===== src/rtl/alu_pkg.sv =====
// rtl/alu_pkg.sv - ALU op codes, ALUop encodings and exec FSM states
package alu_pkg;

    // Decoded 4-bit ALU operations
    localparam logic [3:0] OP_AND     = 4'b0000;
    localparam logic [3:0] OP_OR      = 4'b0001;
    localparam logic [3:0] OP_ADD     = 4'b0010;
    localparam logic [3:0] OP_SLL     = 4'b0011;
    localparam logic [3:0] OP_XOR     = 4'b0100;
    localparam logic [3:0] OP_SRL     = 4'b0101;
    localparam logic [3:0] OP_SUB     = 4'b0110;
    localparam logic [3:0] OP_SRA     = 4'b0111;
    localparam logic [3:0] OP_SLT     = 4'b1000;
    localparam logic [3:0] OP_SLTU    = 4'b1001;
    localparam logic [3:0] OP_ILLEGAL = 4'b1111;

    // ALUop field from the main decoder
    localparam logic [1:0] ALUOP_MEM    = 2'b00;
    localparam logic [1:0] ALUOP_BRANCH = 2'b01;
    localparam logic [1:0] ALUOP_RTYPE  = 2'b10;
    localparam logic [1:0] ALUOP_ITYPE  = 2'b11;

    typedef enum logic [1:0] {
        ST_IDLE  = 2'b00,
        ST_SHIFT = 2'b01,
        ST_DONE  = 2'b10
    } state_t;

endpackage


===== src/rtl/alu_op_decode.sv =====
// rtl/alu_op_decode.sv - combinational ALUop/funct decode; SLT/SLTU gated by ALU_SLT_EN
module alu_op_decode
    import alu_pkg::*;
(
    input  logic [1:0] alu_op,
    input  logic [2:0] funct3,
    input  logic       funct7_5,
    output logic [3:0] operation,
    output logic       illegal
);

    // Map ALUop/funct3/funct7[5] onto an ALU operation; I-type never subtracts
    always_comb begin
        operation = OP_ADD;
        illegal   = 1'b0;
        case (alu_op)
            ALUOP_MEM:    operation = OP_ADD;
            ALUOP_BRANCH: operation = OP_SUB;
            default: begin
                case (funct3)
                    3'b000: operation = (funct7_5 && (alu_op == ALUOP_RTYPE)) ? OP_SUB : OP_ADD;
                    3'b001: operation = OP_SLL;
`ifdef ALU_SLT_EN
                    3'b010: operation = OP_SLT;
                    3'b011: operation = OP_SLTU;
`else
                    3'b010: begin
                        operation = OP_ILLEGAL;
                        illegal   = 1'b1;
                    end
                    3'b011: begin
                        operation = OP_ILLEGAL;
                        illegal   = 1'b1;
                    end
`endif
                    3'b100: operation = OP_XOR;
                    3'b101: operation = funct7_5 ? OP_SRA : OP_SRL;
                    3'b110: operation = OP_OR;
                    3'b111: operation = OP_AND;
                endcase
            end
        endcase
    end

endmodule


===== src/rtl/alu_ctrl_exec.sv =====
// rtl/alu_ctrl_exec.sv - handshaked ALU with iterative shifter; ALU_SLT_EN enables SLT/SLTU
module alu_ctrl_exec
    import alu_pkg::*;
#(
    parameter int XLEN       = 32,
    parameter int SHIFT_STEP = 1
)
(
    input  logic            clock,
    input  logic            reset_n,
    input  logic            flush,
    input  logic            in_valid,
    output logic            in_ready,
    input  logic [1:0]      alu_op,
    input  logic [2:0]      funct3,
    input  logic            funct7_5,
    input  logic [XLEN-1:0] operand_a,
    input  logic [XLEN-1:0] operand_b,
    output logic            out_valid,
    input  logic            out_ready,
    output logic [XLEN-1:0] result,
    output logic            zero,
    output logic [3:0]      operation,
    output logic            illegal
);

    localparam int SHAMT_W = $clog2(XLEN);
    localparam logic [SHAMT_W:0] STEP_MAX = (SHAMT_W+1)'(SHIFT_STEP);

    state_t             r_state;
    state_t             w_state_nxt;
    logic [3:0]         w_dec_op;
    logic               w_dec_illegal;
    logic [XLEN-1:0]    w_exec;
    logic [SHAMT_W-1:0] w_shamt;
    logic               w_is_shift;
    logic               w_start_shift;
    logic               w_accept;
    logic               w_last_step;
    logic [SHAMT_W:0]   w_step;
    logic [XLEN-1:0]    w_shifted;

    // Shift working set; the visible result registers only change on completion
    logic [XLEN-1:0]    r_work;
    logic [SHAMT_W-1:0] r_remain;
    logic [3:0]         r_shift_op;
    logic [XLEN-1:0]    r_result;
    logic               r_zero;
    logic [3:0]         r_operation;
    logic               r_illegal;

    alu_op_decode u_decode (
        .alu_op    (alu_op),
        .funct3    (funct3),
        .funct7_5  (funct7_5),
        .operation (w_dec_op),
        .illegal   (w_dec_illegal)
    );

    assign w_shamt       = operand_b[SHAMT_W-1:0];
    assign w_is_shift    = (w_dec_op == OP_SLL) || (w_dec_op == OP_SRL) || (w_dec_op == OP_SRA);
    assign w_start_shift = w_is_shift && (w_shamt != '0);
    assign in_ready      = ((r_state == ST_IDLE) || ((r_state == ST_DONE) && out_ready)) && !flush;
    assign w_accept      = in_valid && in_ready;
    assign out_valid     = (r_state == ST_DONE) && !flush;
    assign w_last_step   = ({1'b0, r_remain} <= STEP_MAX);
    assign w_step        = w_last_step ? {1'b0, r_remain} : STEP_MAX;

    assign result    = r_result;
    assign zero      = r_zero;
    assign operation = r_operation;
    assign illegal   = r_illegal;

    // Single-cycle result; shifts by zero pass operand_a through, illegal yields 0
    always_comb begin
        w_exec = '0;
        case (w_dec_op)
            OP_ADD:  w_exec = operand_a + operand_b;
            OP_SUB:  w_exec = operand_a - operand_b;
            OP_AND:  w_exec = operand_a & operand_b;
            OP_OR:   w_exec = operand_a | operand_b;
            OP_XOR:  w_exec = operand_a ^ operand_b;
            OP_SLL,
            OP_SRL,
            OP_SRA:  w_exec = operand_a;
`ifdef ALU_SLT_EN
            OP_SLT:  w_exec = {{(XLEN-1){1'b0}}, ($signed(operand_a) < $signed(operand_b))};
            OP_SLTU: w_exec = {{(XLEN-1){1'b0}}, (operand_a < operand_b)};
`endif
            default: w_exec = '0;
        endcase
    end

    // One shifter step of at most SHIFT_STEP bits
    always_comb begin
        w_shifted = r_work >> w_step;
        case (r_shift_op)
            OP_SLL:  w_shifted = r_work << w_step;
            OP_SRA:  w_shifted = $signed(r_work) >>> w_step;
            default: w_shifted = r_work >> w_step;
        endcase
    end

    // FSM state register
    always_ff @(posedge clock or negedge reset_n) begin
        if (!reset_n) begin
            r_state <= ST_IDLE;
        end else begin
            r_state <= w_state_nxt;
        end
    end

    // Next state: flush wins, DONE can pop and accept in the same cycle
    always_comb begin
        w_state_nxt = r_state;
        if (flush) begin
            w_state_nxt = ST_IDLE;
        end else begin
            case (r_state)
                ST_IDLE: begin
                    if (w_accept) w_state_nxt = w_start_shift ? ST_SHIFT : ST_DONE;
                end
                ST_SHIFT: begin
                    if (w_last_step) w_state_nxt = ST_DONE;
                end
                ST_DONE: begin
                    if (w_accept)       w_state_nxt = w_start_shift ? ST_SHIFT : ST_DONE;
                    else if (out_ready) w_state_nxt = ST_IDLE;
                end
                default: w_state_nxt = ST_IDLE;
            endcase
        end
    end

    // Latch on accept, advance the shifter, publish result fields on completion
    always_ff @(posedge clock or negedge reset_n) begin
        if (!reset_n) begin
            r_work      <= '0;
            r_remain    <= '0;
            r_shift_op  <= OP_SLL;
            r_result    <= '0;
            r_zero      <= 1'b0;
            r_operation <= OP_ADD;
            r_illegal   <= 1'b0;
        end else if (!flush) begin
            if (w_accept) begin
                if (w_start_shift) begin
                    r_work     <= operand_a;
                    r_remain   <= w_shamt;
                    r_shift_op <= w_dec_op;
                end else begin
                    r_result    <= w_exec;
                    r_zero      <= (w_exec == '0);
                    r_operation <= w_dec_op;
                    r_illegal   <= w_dec_illegal;
                end
            end else if (r_state == ST_SHIFT) begin
                r_work   <= w_shifted;
                r_remain <= r_remain - w_step[SHAMT_W-1:0];
                if (w_last_step) begin
                    r_result    <= w_shifted;
                    r_zero      <= (w_shifted == '0);
                    r_operation <= r_shift_op;
                    r_illegal   <= 1'b0;
                end
            end
        end
    end

endmodule


===== config.mk =====
export PLATFORM = asap7
export DESIGN_NAME = alu_ctrl_exec
export DESIGN_NICKNAME = d
export VERILOG_FILES = /design/src/rtl/alu_pkg.sv /design/src/rtl/alu_op_decode.sv /design/src/rtl/alu_ctrl_exec.sv
export SDC_FILE = /design/constraint.sdc
export NUM_CORES = 1
export LEC_CHECK = 0
export BUFFER_PORTS_ARGS = -buffer_cell BUFx3_ASAP7_75t_R
export CAP_MARGIN = 20
export CORE_MARGIN = 1.5
export CORE_UTILIZATION = 55
export CORNER = WC
export CTS_CLUSTER_SIZE = 16
export DETAILED_ROUTE_END_ITERATION = 12
export PLACE_DENSITY_LB_ADDON = 0.2
export SETUP_SLACK_MARGIN = 5.0
export SLEW_MARGIN = 0
export SYNTH_ARGS = -nofsm -noshare
export SYNTH_HDL_FRONTEND = slang
export SYNTH_SLANG_ARGS = --single-unit
export TNS_END_PERCENT = 100

===== constraint.sdc =====
# times in ps, capacitances in fF
create_clock -name clock -period 1000 [get_ports clock]
set_input_delay 100 -clock clock [delete_from_list [all_inputs] [get_ports clock]]
set_output_delay 100 -clock clock [all_outputs]
set_load 1 [all_outputs]

; ---- Word level (Yosys, flattened, before mapping)
; Index checks and enable logic that the tools add are counted.
[totals]
output_inout_bits = 40
reg_bits = 81
input_bits = 75
[classes]
bitwise_logic = 4
add_sub_neg = 3
n_shift = 3
n_mux = 38
n_reduce_logical = 26
order_cmp = 1
n_eq_ne = 25
[ops]
columns = cell, count
row1 = $mux 32, 7
row2 = $pmux 32 s6, 1
row3 = $logic_not 32->1, 2
row4 = $pmux 32 s2, 1
row5 = $add 32x32->32, 1
row6 = $and 32x32->32, 1
row7 = $or 32x32->32, 1
row8 = $shl 32x5->32, 1
row9 = $shr 32x5->32, 1
row10 = $sshr 32x5->32, 1
row11 = $sub 32x32->32, 1
row12 = $xor 32x32->32, 1
row13 = $pmux 4 s7, 1
row14 = $eq 4x3->1 const B, 5
row15 = $mux 5, 4
row16 = $mux 4, 4
row17 = $mux 2, 7
row18 = $eq 3x3->1 const B, 4
row19 = $eq 4x2->1 const B, 3
row20 = $mux 1, 10
row21 = $reduce_and 3->1, 3
row22 = $pmux 4 s2, 1
row23 = $eq 3x2->1 const B, 2
row24 = $logic_and 1x1->1, 6
row25 = other kinds (22), 31

; ---- Longest topological paths before layout
; Gate-level depths: netlist of the first run.
[logic_depth]
depth_word = 13
ltp_mapped = 17
ltp_nobuf = 15

; ---- Modules after synthesis
; A second synthesis of the first run with hierarchy kept.
[unflattened]
cells_unflattened = 1471
hier_area_um2 = 172.831
[modules_own_cells]
columns = module, seq_area_each_um2, cells_per_inst, area_each_um2, instances
row1 = alu_ctrl_exec, 30.705, 1454, 171.402, 1
row2 = alu_op_decode, 0.000, 17, 1.429, 1

; ---- Worst setup path before layout of the first run
; OpenSTA, ideal clock, no wires.
[synth_path]
path_kind = input-to-reg
start = in funct3[1]
end = reg r_zero, in the netlist zero
t_required_ps = 966.2
setup_ps = 33.8
cell_stages = 17
t_arrival_ps = 930.6
path_slack_ps = 35.6
n_path_buf = 2
path_cell_list = BUFx2 > NOR2x1 > AND5x1 > BUFx2 > OR3x1 > XNOR2x2 > FAx1 > AO31x2 > AO22x1 > AO32x1 > XNOR2x2 > AO21x1 > AOI221x1 > AND5x1 > AND5x1 > AND5x1 > AO21x2
[synth_via]
elab_chain_cells = 10
[synth_rtl]
columns = item, line
row1 = start: declaration, alu_ctrl_exec.sv:15  ; input logic [2:0] funct3,
row2 = $eq 3x2->1, alu_op_decode.sv:20  ; case (funct3)
row3 = $reduce_or 2->1 (no source line), n/a
row4 = $pmux 4 s7 *, alu_op_decode.sv:20
row5 = $pmux 4 s2 *, alu_op_decode.sv:16  ; case (alu_op)
row6 = $eq 4x2->1 or $eq 4x3->1 (tied branches), "alu_ctrl_exec.sv:61, alu_ctrl_exec.sv:77"
row7 = $reduce_or 3->1 or $logic_or 1x1->1 (tied branches), "alu_ctrl_exec.sv:77, alu_ctrl_exec.sv:61"
row8 = $pmux 32 s6 or $logic_or 1x1->1 (tied branches), "alu_ctrl_exec.sv:77, alu_ctrl_exec.sv:61"
row9 = $logic_not 32->1 or $logic_and 1x1->1 (tied branches), "alu_ctrl_exec.sv:153, alu_ctrl_exec.sv:62"
row10 = $mux 1 or $ne 2x2->1 (tied branches), n/a
row11 = $mux 1 or $reduce_and 4->1 (tied branches), n/a
row12 = end signal: assignment, alu_ctrl_exec.sv:153  ; r_zero <= (w_exec == '0);
row13 = end signal: assignment, alu_ctrl_exec.sv:162  ; r_zero <= (w_shifted == '0);
row14 = end: declaration, alu_ctrl_exec.sv:48  ; logic r_zero;
; Every way passes the cells marked *; elsewhere a longest branch is shown, timed or not. The select of a mux whose other input is x is not followed.
; A chain may end at the register's enable or synchronous reset.

; ---- Worst setup path in the final report of the first run
; Ends and elaborated chain as after synthesis.

==> results by stage, run 1 <==
Routing:
- The number of remaining DRC errors is 0.
- For this block, the initial DRC count from the detailed router was 561.
- The via density per instance is 8.71.
- The first TritonRoute pass finished after 5 iterations.
- The routed layout has 14.1k vias.
- The routed wirelength normalized by instance count is about 2.7 um.
- The routed wire length is 4320 um.
- Once detail routing completed, the nets flagged for antenna violations numbered 0.

Critical path:
- By instance count, the cell type seen most on the critical path is AND5x1.
- The internal reg-to-reg setup slack is approximately 270 ps.
- In this design, the stage delay of the slowest critical-path cell is 81 ps.
- The endpoint kind of the worst setup timing path is a flip-flop.
- For the worst flop-to-flop path, the logic depth is 8.
- The critical path goes through BUFx3, OR3x1, OR4x1, BUFx6f, OA211x2, XNOR2x2, XOR2x2, AND5x1, AO211x2, AOI221x1, NAND2x1, OA211x2, AND5x1, AND5x1, AO21x2.
- The number of buffers and inverters on the critical path is 2.
- The setup path with the least slack is of type in2reg.
- Broken down by cell family, the worst path's largest delay share belongs to simple AND/OR/NAND/NOR gates.
- In this run the critical register-to-register path is launched from r_state[0].
- The critical path startpoint category is an input port.
- In this run the worst path has a maximum fanout of 41.
- The critical path data required time is 1068 ps.
- The endpoint identified for the worst register-to-register timing path is result[26].
- The critical path's slowest cell is OA211x2.
- The arrival time at the worst endpoint is ~940 ps.

STA:
- The setup-violating endpoint count in the final report is 0.
- The highest clock rate is 1.15 GHz.
- The accumulated negative setup slack is 0 ps.
- Subtracting the final worst setup slack from the clock period gives 872 ps.
- The worst-case clock skew is between 7 and 8 ps.
- For the pin with the worst max-slew slack, the measured transition is 231 ps.
- Setup repair after global routing left no endpoint under its margin.
- The number of pins exceeding their max-slew limit in the final report is 0.
- Of the available clock period, the critical path in the final layout requires 87.2%.
- The worst pin sits at a relative slew slack of 27.7%.
- The final count of hold timing violations came to 0.

CTS:
- The longest clock path from root to sink contains 2 buffers.
- The H-tree depth is 3.
- The clock sink count is a little over 80.
- The number of clock buffers added by TritonCTS is 9.
- The number of buffers added for setup after CTS is 0.
- The clock latency at the later pin of the worst-skew pair is between 90 and 100 ps.
- The clock input transition at the sequential cells of the worst setup and hold paths is approximately 39 ps.
- Hold repair after CTS inserted 0 buffers.
- The number of gates resized after CTS is 0.
- In this run the clock root is driven by a BUFx4.
- The TritonCTS clock tree is built.

Die:
- The floorplan step set the die height to just over 20 um.
- The area of the die is roughly 400 um^2.
- The number of standard-cell rows in the floorplan is 63.
- The total core area is 291 um^2.
- For this configuration, the core starts out at a cell density of 55.7%.
- about 120 I/O pins were placed.
- In this run the horizontal extent of the chip is 20.2 um.

Yosys:
- The synthesized design contains 81 register bits.
- Synthesis instantiated 41 different standard cells from the library.
- After synthesis, the largest area contributor takes up 18.9% of total cell area.
- For this run, the number of Yosys warnings is 1.
- The cell accounting for the most synthesized area is DFFASRHQNx1.
- The synthesized instance count is 1,376.
- By area the synthesized netlist is led by DFFASRHQNx1 (19%), OA21x2 (7.5%), AO21x1 (7.3%), XNOR2x2 (5.9%), BUFx2 (4.7%).
- The cell area that synthesis handed to floorplanning was 162 um^2.
- A synthesized cell averages 0.118 um^2.
- The async set-or-reset flop fraction in the synthesized netlist is 100%.
- For this run, the leading register cell type out of synthesis is DFFASRHQNx1.
- The portion of the post-synthesis area used by sequential elements is 18.9%.

Global route:
- Entering global routing, the biggest net connects 69 pins.
- The M3 demand-to-capacity share in global routing is 23.9%.
- The wire length of the first global-routing pass is 6520 um.
- In the global route stage, M2 resource usage came out at between 30% and 40%.
- The total grt overflow is 0.
- Global routing used between 10% and 20% of the available tracks.
- The most utilized layer in the global route result is M2.
- In the global route stage, M4 resource usage came out at 2.74%.
- The number of global-route vias before repair came to 12.1k.

Placed design:
- The half-perimeter wire length after placement is 3390 um.
- The number of buffer cells added on primary ports is 114.
- After detailed placement, the total cell area comes to ~170 um^2.
- The routability-driven placement congestion ratio is approximately 0.62.

Power and ir drop:
- The total power density per cell area is 2860 mW/mm^2.
- Cell internal power was estimated by the tool at 0.000295 W.
- Net switching is 40.6% of the power.
- The clock power share is under 10%.
- IR analysis of the VDD net gives a maximum drop of 0.00118 V.
- The power spent charging and discharging nets is 0.000203 W.
- In this run the static leakage power is 1710 nW.
- The part of the power in registers is 26.9%.
- The combinational share of power is a little under two thirds.

Layout:
- The net count of the finished layout is 1,568.
- Cells fill 60.0% of the core in the end.
- The growth of design area from synthesis to finish is 7.67%.
- The repair_antennas step left the layout with diodes totalling 0.
- The final non-filler cell area is 175 um^2.
- The layout has 1,638 filler cells.
- The post-route netlist has 39.3% of its cells at a drive strength greater than 1.
- The multi-input combinational cells in the finished layout cover a total of around 120 um^2.
- The register cell area after layout is 30.7 um^2.

Run:
- Max-cap violations in this run came to 0.

Worst hold path:
- In this run the worst hold path is classified as in2async.

Outcome:
- The flow ran to the end, and the final reports show no timing, DRC or antenna violations.
## synthesized netlist by cell type, types with 5 or more instances
| master | instances |
|---|---|
| AND4x1 | 23 |
| AND2x2 | 87 |
| OA22x2 | 35 |
| AO21x1 | 135 |
| NOR3x1 | 6 |
| NAND3x1 | 8 |
| XOR2x2 | 21 |
| OA21x2 | 120 |
| AOI211x1 | 11 |
| OAI21x1 | 55 |
| OA211x2 | 37 |
| NOR2x1 | 65 |
| OR5x1 | 9 |
| AOI21x1 | 13 |
| AND5x1 | 17 |
| AO221x1 | 48 |
| BUFx2 | 105 |
| AO32x1 | 16 |
| MAJx2 | 17 |
| OR3x1 | 34 |
| INVx1 | 105 |
| OAI22x1 | 13 |
| AO211x2 | 5 |
| NAND2x1 | 80 |
| AO22x1 | 6 |
| BUFx3 | 7 |
| DFFASRHQNx1 | 81 |
| OR4x1 | 27 |
| AO31x2 | 7 |
| AND3x1 | 68 |
| XNOR2x2 | 60 |
| OR2x2 | 38 |
## cells in the final DEF, fill, tap and decap left out, types with 35 or more instances in the layout
cell type and count:
OA21x2 120, OR2x2 38, AND2x2 87, NOR2x1 65
OAI21x1 55, XNOR2x2 60, AO221x1 48, NAND2x1 80
OA211x2 37, INVx1 105, OA22x2 35, AO21x1 134
TIEHIx1 81, BUFx3 116, DFFASRHQNx1 81, AND3x1 68
## worst max-delay path by stage
stage / from / endpoint / slack [ps] / depth (start not counted)
floorplan: funct3[1] / zero / 36 / 17
global placement: funct3[1] / zero / 57 / 15
detailed placement: operand_b[0] / zero / 49 / 14
CTS: funct3[1] / zero / 152 / 15
global route: funct3[1] / zero / 125 / 15
finish: funct3[1] / zero / 128 / 15
## cells by family (layout without fill, tap and decap cells)
group	after synthesis	after routing	share of synthesized area, %
fa+ha+maj	18	18	1.50
other cells	1	81	0.0270
buf+inv	218	259	8.02
simple gates	462	462	26.5
xor+xnor	81	81	8.01
flops	81	81	18.9
compound gates	515	515	37.1
## per-stage QoR
stage                     power, W  worst slack (ps)  hold WS, ps  instances
after floorplan           0.000398              35.6         57.2       1456
after global placement    0.000449              57.3         84.9       1607
after detailed placement  0.000451              48.8         85.8       1607
after CTS                 0.000496               152         10.5       1623
after global routing      0.000516               125         8.01       1623
final                     0.000500               128         10.0       1623
## power by group through the flow
stage               Combinational (W)  Clock [W]  Sequential (W)
floorplan                    0.000269          0        0.000129
global placement             0.000314          0        0.000136
detailed placement           0.000316          0        0.000136
CTS                          0.000317  0.0000459        0.000134
global route                 0.000331  0.0000485        0.000136
finish                       0.000319  0.0000460        0.000134
## layer usage
layer,up-vias,wire (um)
M2,7631,1540
M4,122,638
M5,0,122
M7,-,0
M6,0,0
M1,5150,-
M3,1231,2020
## layout make-up
cell class | instances | share of cell area (%)
clock buffers | 10 | 0.626
flip-flops and latches | 81 | 17.6
repair buffers | 138 | 6.91
clock inverters | 6 | 0.292
well taps | 126 | 2.10
multi-input cells | 1076 | 67.8
tie cells | 81 | 2.03
inverters | 105 | 2.63
## state kept, by name, indices dropped and copies added, names as in the netlist
name and cells:
zero 1, r_work 32, r_shift_op 4, result 32, illegal 1, operation 4, r_remain 5, r_state 2
No activity file was read; power rests on OpenSTA's default activity.
==> run 2, diff against run 1 <==
clock period = 880 ps   (was 1000 ps; I/O delays follow)
==> run 2 against run 1 <==
Die area unchanged. Cell area grew 3.9%. Via count up 2.0%. Register-to-register slack lost 82 ps. Clock-buffer cell count grew 1. Critical path depth stayed put. Worst setup slack lost 38 ps. Non-clock buffer count up 85. Critical path type unchanged. Largest power group unchanged.
==> results by stage, run 2 (synthesized netlist as in run 1, its figures left out) <==
CTS:
- The clock latency at the later pin of the worst-skew pair was 98 ps (about the same).
- The maximum number of buffers from clock root to sink is 2 (unchanged).
- The number of gates resized after CTS was 0 (unchanged).
- The number of buffers added for setup after CTS came to 0 (unchanged).
- The H-tree depth was 3 (unchanged).
- The number of buffers created by CTS is 9 (unchanged).
- The cell at the root of the clock tree is BUFx4.
- The clock sink count is 81 (unchanged).
- The clock input transition at the sequential cells of the worst setup and hold paths was 36 ps (-3 ps).
- The TritonCTS clock tree is built.
- The count of hold-fix buffers inserted at cts is 0 (unchanged).

Routing:
- The number of remaining DRC errors is 0 (unchanged).
- The total M4 wirelength after detailed routing is 634 um (-0.63%).
- The routed wire length is 4370 um (+1.1%).
- The routed wirelength normalized by instance count is 2.56 um (-3.9%).
- The M3 layer wire length in the routed design is 2070 um (+2.3%).
- The M2 wire length came to 1520 um (-0.91%).
- The number of nets with antenna violations after detailed routing is 0 (unchanged).
- The number of iterations in the first detailed-routing pass is 5 (unchanged).
- The total number of vias was 14.4k (+2.0%).
- The via density per instance is 8.44 (-3.1%).
- The detailed router's first-iteration violation count came to 496 (-12%).

Critical path:
- The critical path is of the in2reg type.
- The worst setup path is captured at a flip-flop.
- The arrival time at the worst endpoint came to 858 ps (-82 ps).
- The largest individual stage delay along the critical path comes from the cell OR5x1.
- The critical path goes through BUFx3, OR5x1, BUFx2, OR4x1, NAND3x1, XNOR2x2, XOR2x2, AND5x1, AO221x1, AO211x2, XNOR2x2, AO21x1, AOI211x1, AND5x1, AO21x2.
- The capture point of the critical path is zero.
- The highest cell delay on the worst timing path is 92 ps (+11 ps).
- The source of the critical timing path is operand_b[4].
- The startpoint of the most critical register-to-register path is r_remain[1].
- The kind of cell with the highest combined delay on the critical path is simple AND/OR/NAND/NOR gates.
- The cell count along the critical path is 15 (unchanged).
- The number of cells on the worst reg-to-reg path is 10 (+2).
- The critical path buffer and inverter count is 2 (unchanged).
- The worst-path maximum fanout was 8 (-80%).
- The critical path data required time is 949 ps (-120 ps).
- The worst reg2reg path endpoint is zero.
- The internal reg-to-reg setup slack came to 184 ps (-82 ps).
- The critical path startpoint category is an input port.

Layout:
- The number of inserted diodes is 0 (unchanged).
- The final standard cell count with taps included and fillers excluded is 1,707 (+5.2%).
- The net count of the finished layout is 1,653 (+5.4%).
- Leaving out fill and tap cells, the most frequent cells in the layout are AO21x1 (134), BUFx3 (122), OA21x2 (120).
- The most common library cell in the layout ignoring fill and taps is AO21x1.
- The share of layout cells above drive strength 1 is 42.8% (+3.5 points).
- Compared with the post-synthesis result, the final layout area differs by 11.9%.
- The final core utilization is 62.3% (+2.3 points).

STA:
- The slew at the pin closest to its max-slew limit is 226 ps (-5.37 ps).
- For this run, the top clock speed supported by timing is 1.27 GHz.
- The clock period minus worst slack is 790 ps.
- The worst-case clock skew is 6.49 ps (-1.18 ps).
- The final count of hold timing violations is 0 (unchanged).
- The ratio of final minimum period to clock period is 89.7%.
- The setup-violating endpoint count in the final report is 0 (unchanged).
- Setup repair after global routing left no endpoint under its margin.
- The worst slew margin relative to its limit is 29.3% (+1.7 points).
- The number of pins exceeding their max-slew limit in the final report came to 0 (unchanged).

Die:
- The area of the die is 407 um^2 (unchanged).
- The total core area is 291 um^2 (unchanged).
- The vertical die dimension is 20.2 um (unchanged).
- The effective utilization at floorplan is 55.7% (unchanged).
- The number of standard-cell rows in the floorplan was 63 (unchanged).
- The number of placed I/O pins is 115 (unchanged).
- The width of the chip is 20.2 um (unchanged).

Global route:
- The M4 track utilization from global routing is 3.03% (+0.29 points).
- The global routing stage identified its most utilized layer as M2.
- The M2 capacity usage during global routing is 30.6% (-0.28 points).
- The total grt overflow is 0 (unchanged).
- The number of global-route vias before repair came to 12.4k (+2.7%).
- The M3 demand-to-capacity share in global routing is 24.7% (+0.72 points).
- The maximum number of pins on one net before global-route repair is 73 (+5.8%).
- The overall global routing resource usage is 12.5% (+0.18 points).
- The wire length of the first global-routing pass is 6650 um (+2.0%).

Worst hold path:
- The class of the tightest hold or removal check is in2async.

Outcome:
- The flow ran to the end, and the final reports show no timing, DRC or antenna violations.

Power and ir drop:
- The total power density per cell area is 3180 mW/mm^2 (+11%).
- The cell leakage power is 1820 nW (+6.5%).
- The maximum vdd drop was 0.00148 V (+25%).

Placed design:
- The half-perimeter wire length after placement is 3460 um (+2.1%).
- The number of buffer cells added on primary ports is 114 (unchanged).
- The placed cell count is 1,692 (+5.3%).
- The routability-driven placement congestion ratio is 0.595 (-3.9%).

Run:
- The max-capacitance violation count is 0 (unchanged).
## run 2: worst reg2reg max path, stage delays in order (launching register included)
cell and delay, ps:
DFFASRHQNx1 114, AND4x1 73, INVx1 37, OR4x1 69
AND2x2 63, OR4x1 71, NOR3x1 21, AND5x1 64
AND5x1 63, AND5x1 61, AO21x2 32
## run 2: final cells by class
| type | instances | area, um^2 |
|---|---|---|
| inverters | 105 | 4.64 |
| fillers | 1687 | 110 |
| clock inverters | 4 | 0.335 |
| repair buffers | 223 | 18.7 |
| tie cells | 81 | 3.54 |
| well taps | 126 | 3.67 |
| clock buffers | 11 | 1.20 |
| flip-flops and latches | 81 | 30.7 |
| multi-input cells | 1076 | 119 |
## run 2: worst min-delay path by stage
stage / end / cells past startpoint
floorplan: operation[1] / 0
global placement: result[31] / 1
detailed placement: result[31] / 1
CTS: r_state[1] / 3
global route: r_work[26] / 1
finish: r_work[26] / 1
## run 2: stage by stage
stage	hold slack (ps)	TNS [ps]	worst slack, ps	power (W)	cell area (um^2)
after global placement	83.2	-0.915	-0.915	0.000521	180
final	12.5	0	90.5	0.000577	182
after global routing	13.1	0	81.0	0.000597	182
after floorplan	45.2	0	5.23	0.000453	166
after CTS	16.4	0	94.6	0.000574	182
after detailed placement	84.0	-6.49	-6.49	0.000524	180
## run 2: per-layer routing
metal  share of wire [%]  up-vias
M1                     -     5319
M2                    35     7805
M3                    47     1157
M4                    15      115
M5                   3.0       10
M6                  0.16        4
M7                 0.046        -
## run 2: power breakdown
group / internal (W) / switching (W) / leakage (nW) / total (W)
clock network: 0.0000207 / 0.0000303 / 25.3 / 0.0000510
registers: 0.000120 / 0.0000307 / 190 / 0.000151
logic: 0.000204 / 0.000170 / 1610 / 0.000375
total: 0.000345 / 0.000231 / 1820 / 0.000577
==> run 3, diff against run 2 <==
CORE_UTILIZATION = 35   (was 55)
==> run 3 against run 2 <==
Non-clock buffer count is 4 higher. Utilization down 22 points. Final cell count is 2.2% higher. Critical path depth increased by 1. Via count down 0.93%. Clock-buffer cell count fell by 1. Critical endpoint unchanged.
==> results by stage, run 3 (synthesized netlist as in run 1, its figures left out) <==
Layout:
- The area growth from synthesis to layout is 13.1%.
- The net count of the finished layout is 1,657 (+0.24%).
- The final core utilization was 40.0% (-22 points).
- The number of inserted diodes is 0 (unchanged).
- The area used by multi-input combinational logic is 119 um^2 (unchanged).
- The most common library cell in the layout ignoring fill and taps is AO21x1.
- The register cell area after layout is 30.7 um^2 (unchanged).
- The final standard cell count with taps included and fillers excluded is 1,744 (+2.2%).
- The number of fillers in the final layout is 2,410 (+43%).
- The top cell types in the final layout, fill and taps aside, are AO21x1 (134), BUFx3 (123), OA21x2 (120).
- The share of layout cells above drive strength 1 is 43.0% (+0.18 points).
- The final non-filler cell area was 183 um^2 (+1.1%).

Critical path:
- The critical path startpoint category is an input port.
- The worst-path maximum fanout was 11 (+3).
- The arrival time at the worst endpoint was 853 ps (-5 ps).
- Traced cell by cell, the critical path runs through BUFx3, OR5x1, BUFx2, BUFx3, OR3x1, AND3x1, AO221x1, AO221x1, OA211x2, AO22x1, OA21x2, XNOR2x2, OA21x2, AND5x1, AND5x1, AO21x2.
- The highest cell delay on the worst timing path is 88 ps (-4 ps).
- The critical path data required time came to 928 ps (-21 ps).
- The endpoint kind of the worst setup timing path is a flip-flop.
- The critical path in this run is classified as in2reg.
- Among cell families on the critical path, the largest total delay comes from compound AO/OA/AOI/OAI gates.
- The critical path buffer and inverter count is 3 (+1).
- Among all stages on the critical path, the largest delay is contributed by OR5x1.
- The internal reg-to-reg setup slack is 198 ps (+14 ps).

STA:
- Setup repair after global routing left no endpoint under its margin.
- The accumulated negative setup slack was 0 ps (unchanged).
- The setup-violating endpoint count in the final report is 0 (unchanged).
- The clock period minus worst slack was 805 ps (+15.7 ps).
- The number of pins exceeding their max-slew limit in the final report was 0 (unchanged).
- The highest clock rate came to 1.24 GHz (-2.0%).
- The slew at the pin closest to its max-slew limit is 238 ps (+11.7 ps).
- The worst slew margin relative to its limit is 25.7% (-3.6 points).
- The final count of hold timing violations is 0 (unchanged).
- The ratio of final minimum period to clock period is 91.5% (+1.8 points).
- The worst-case clock skew is 4.86 ps (-1.63 ps).

Routing:
- The via density per instance is 8.19 (-3.0%).
- The total number of vias is 14.3k (-0.93%).
- The routed wirelength normalized by instance count is 2.74 um (+7.0%).
- The routed wire length is 4770 um (+9.3%).
- The number of iterations in the first detailed-routing pass was 4 (-1).
- The number of remaining DRC errors came to 0 (unchanged).
- The number of nets with antenna violations after detailed routing was 0 (unchanged).
- The detailed router's first-iteration violation count was 360 (-27%).

Global route:
- The number of global-route vias before repair is 12.1k (-2.3%).
- The M2 capacity usage during global routing came to 23.5% (-7.2 points).
- The maximum number of pins on one net before global-route repair is 74 (+1.4%).
- The overall global routing resource usage is 9.15% (-3.4 points).
- The wire length of the first global-routing pass came to 7110 um (+6.9%).
- The M4 track utilization from global routing was 1.87% (-1.2 points).
- The M3 demand-to-capacity share in global routing is 17.1% (-7.6 points).
- The most utilized layer in the global route result is M2.
- The total grt overflow is 0 (unchanged).

Power and ir drop:
- The total power is 0.000594 W (+2.9%).
- The cell leakage power is 1840 nW (+1.2%).
- The total power density per cell area is 3240 mW/mm^2 (+1.9%).
- The maximum vdd drop is 0.00148 V (+0.22%).

CTS:
- The number of gates resized after CTS is 0 (unchanged).
- The count of hold-fix buffers inserted at cts is 0 (unchanged).
- The number of buffers added for setup after CTS was 0 (unchanged).
- The clock input transition at the sequential cells of the worst setup and hold paths is 25 ps (-11 ps).
- The maximum number of buffers from clock root to sink came to 2 (unchanged).
- The H-tree depth is 3 (unchanged).
- TritonCTS built the clock tree.
- The clock sink count is 81 (unchanged).
- The cell at the root of the clock tree is BUFx8.
- The number of buffers created by CTS is 9 (unchanged).
- The clock latency at the later pin of the worst-skew pair was 79 ps (-19 ps).

Die:
- The number of placed I/O pins is 115 (unchanged).
- The effective utilization at floorplan is 35.4% (-20 points).
- The width of the chip was 24.5 um (+22%).
- The number of standard-cell rows in the floorplan was 79 (+25%).
- The area of the die is 602 um^2 (+48%).
- The total core area is 458 um^2 (+57%).
- The vertical die dimension came to 24.5 um (+22%).

Placed design:
- The routability-driven placement congestion ratio is 0.584 (-1.9%).
- The placed cell count is 1,728 (+2.1%).
- The number of buffer cells added on primary ports is 114 (unchanged).
- The placed cell area is 181 um^2 (+0.66%).
- The half-perimeter wire length after placement was 3840 um (+11%).

Run:
- The max-capacitance violation count is 0 (unchanged).

Worst hold path:
- The class of the tightest hold or removal check is in2reg.

Outcome:
- The flow ran to the end, and the final reports show no timing, DRC or antenna violations.
## run 3: path summary, 6_finish.rpt
path,to,start,cells past startpoint
setup / recovery,zero,operand_b[4],16
min in group asynchronous,r_shift_op[3],reset_n,1
setup reg to reg,result[28],r_remain[1],8
max in group asynchronous,result[28],reset_n,2
hold reg to reg,operation[0],operation[0],1
hold / removal,r_state[1],out_ready,3
## run 3: metrics by stage
stage               setup WS [ps]  hold slack, ps
global route                 58.5            36.5
finish                       74.8            39.5
floorplan                    5.23            45.2
global placement            -3.09            84.7
detailed placement          -9.38            83.8
CTS                          74.0            36.7
## run 3: routing by layer
metal  vias to the layer above  wire, um  part of all wire [%]
M7                           -         0                     0
M4                          97       481                    10
M5                           0       154                   3.2
M1                        5328         -                     -
M3                         937      2160                    45
M2                        7914      1980                    41
M6                           0         0                     0
## run 3: power by group
group          total [W]  internal, W  switching, W
clock          0.0000665    0.0000329     0.0000336
sequential      0.000152     0.000121     0.0000311
combinational   0.000376     0.000203      0.000171
## run 3: worst min-delay path: stages
cell and delay, ps:
BUFx3 19, OR4x1 23, NAND2x1 11
## run 3: layout make-up
cell class,instances,share of cell area (%)
inverter,105,2.53
multi-input combinational,1076,64.7
timing repair buffer,227,10.3
clock buffer,10,0.954
clock inverter,6,0.278
sequential,81,16.7
tap,158,2.51
tie,81,1.93
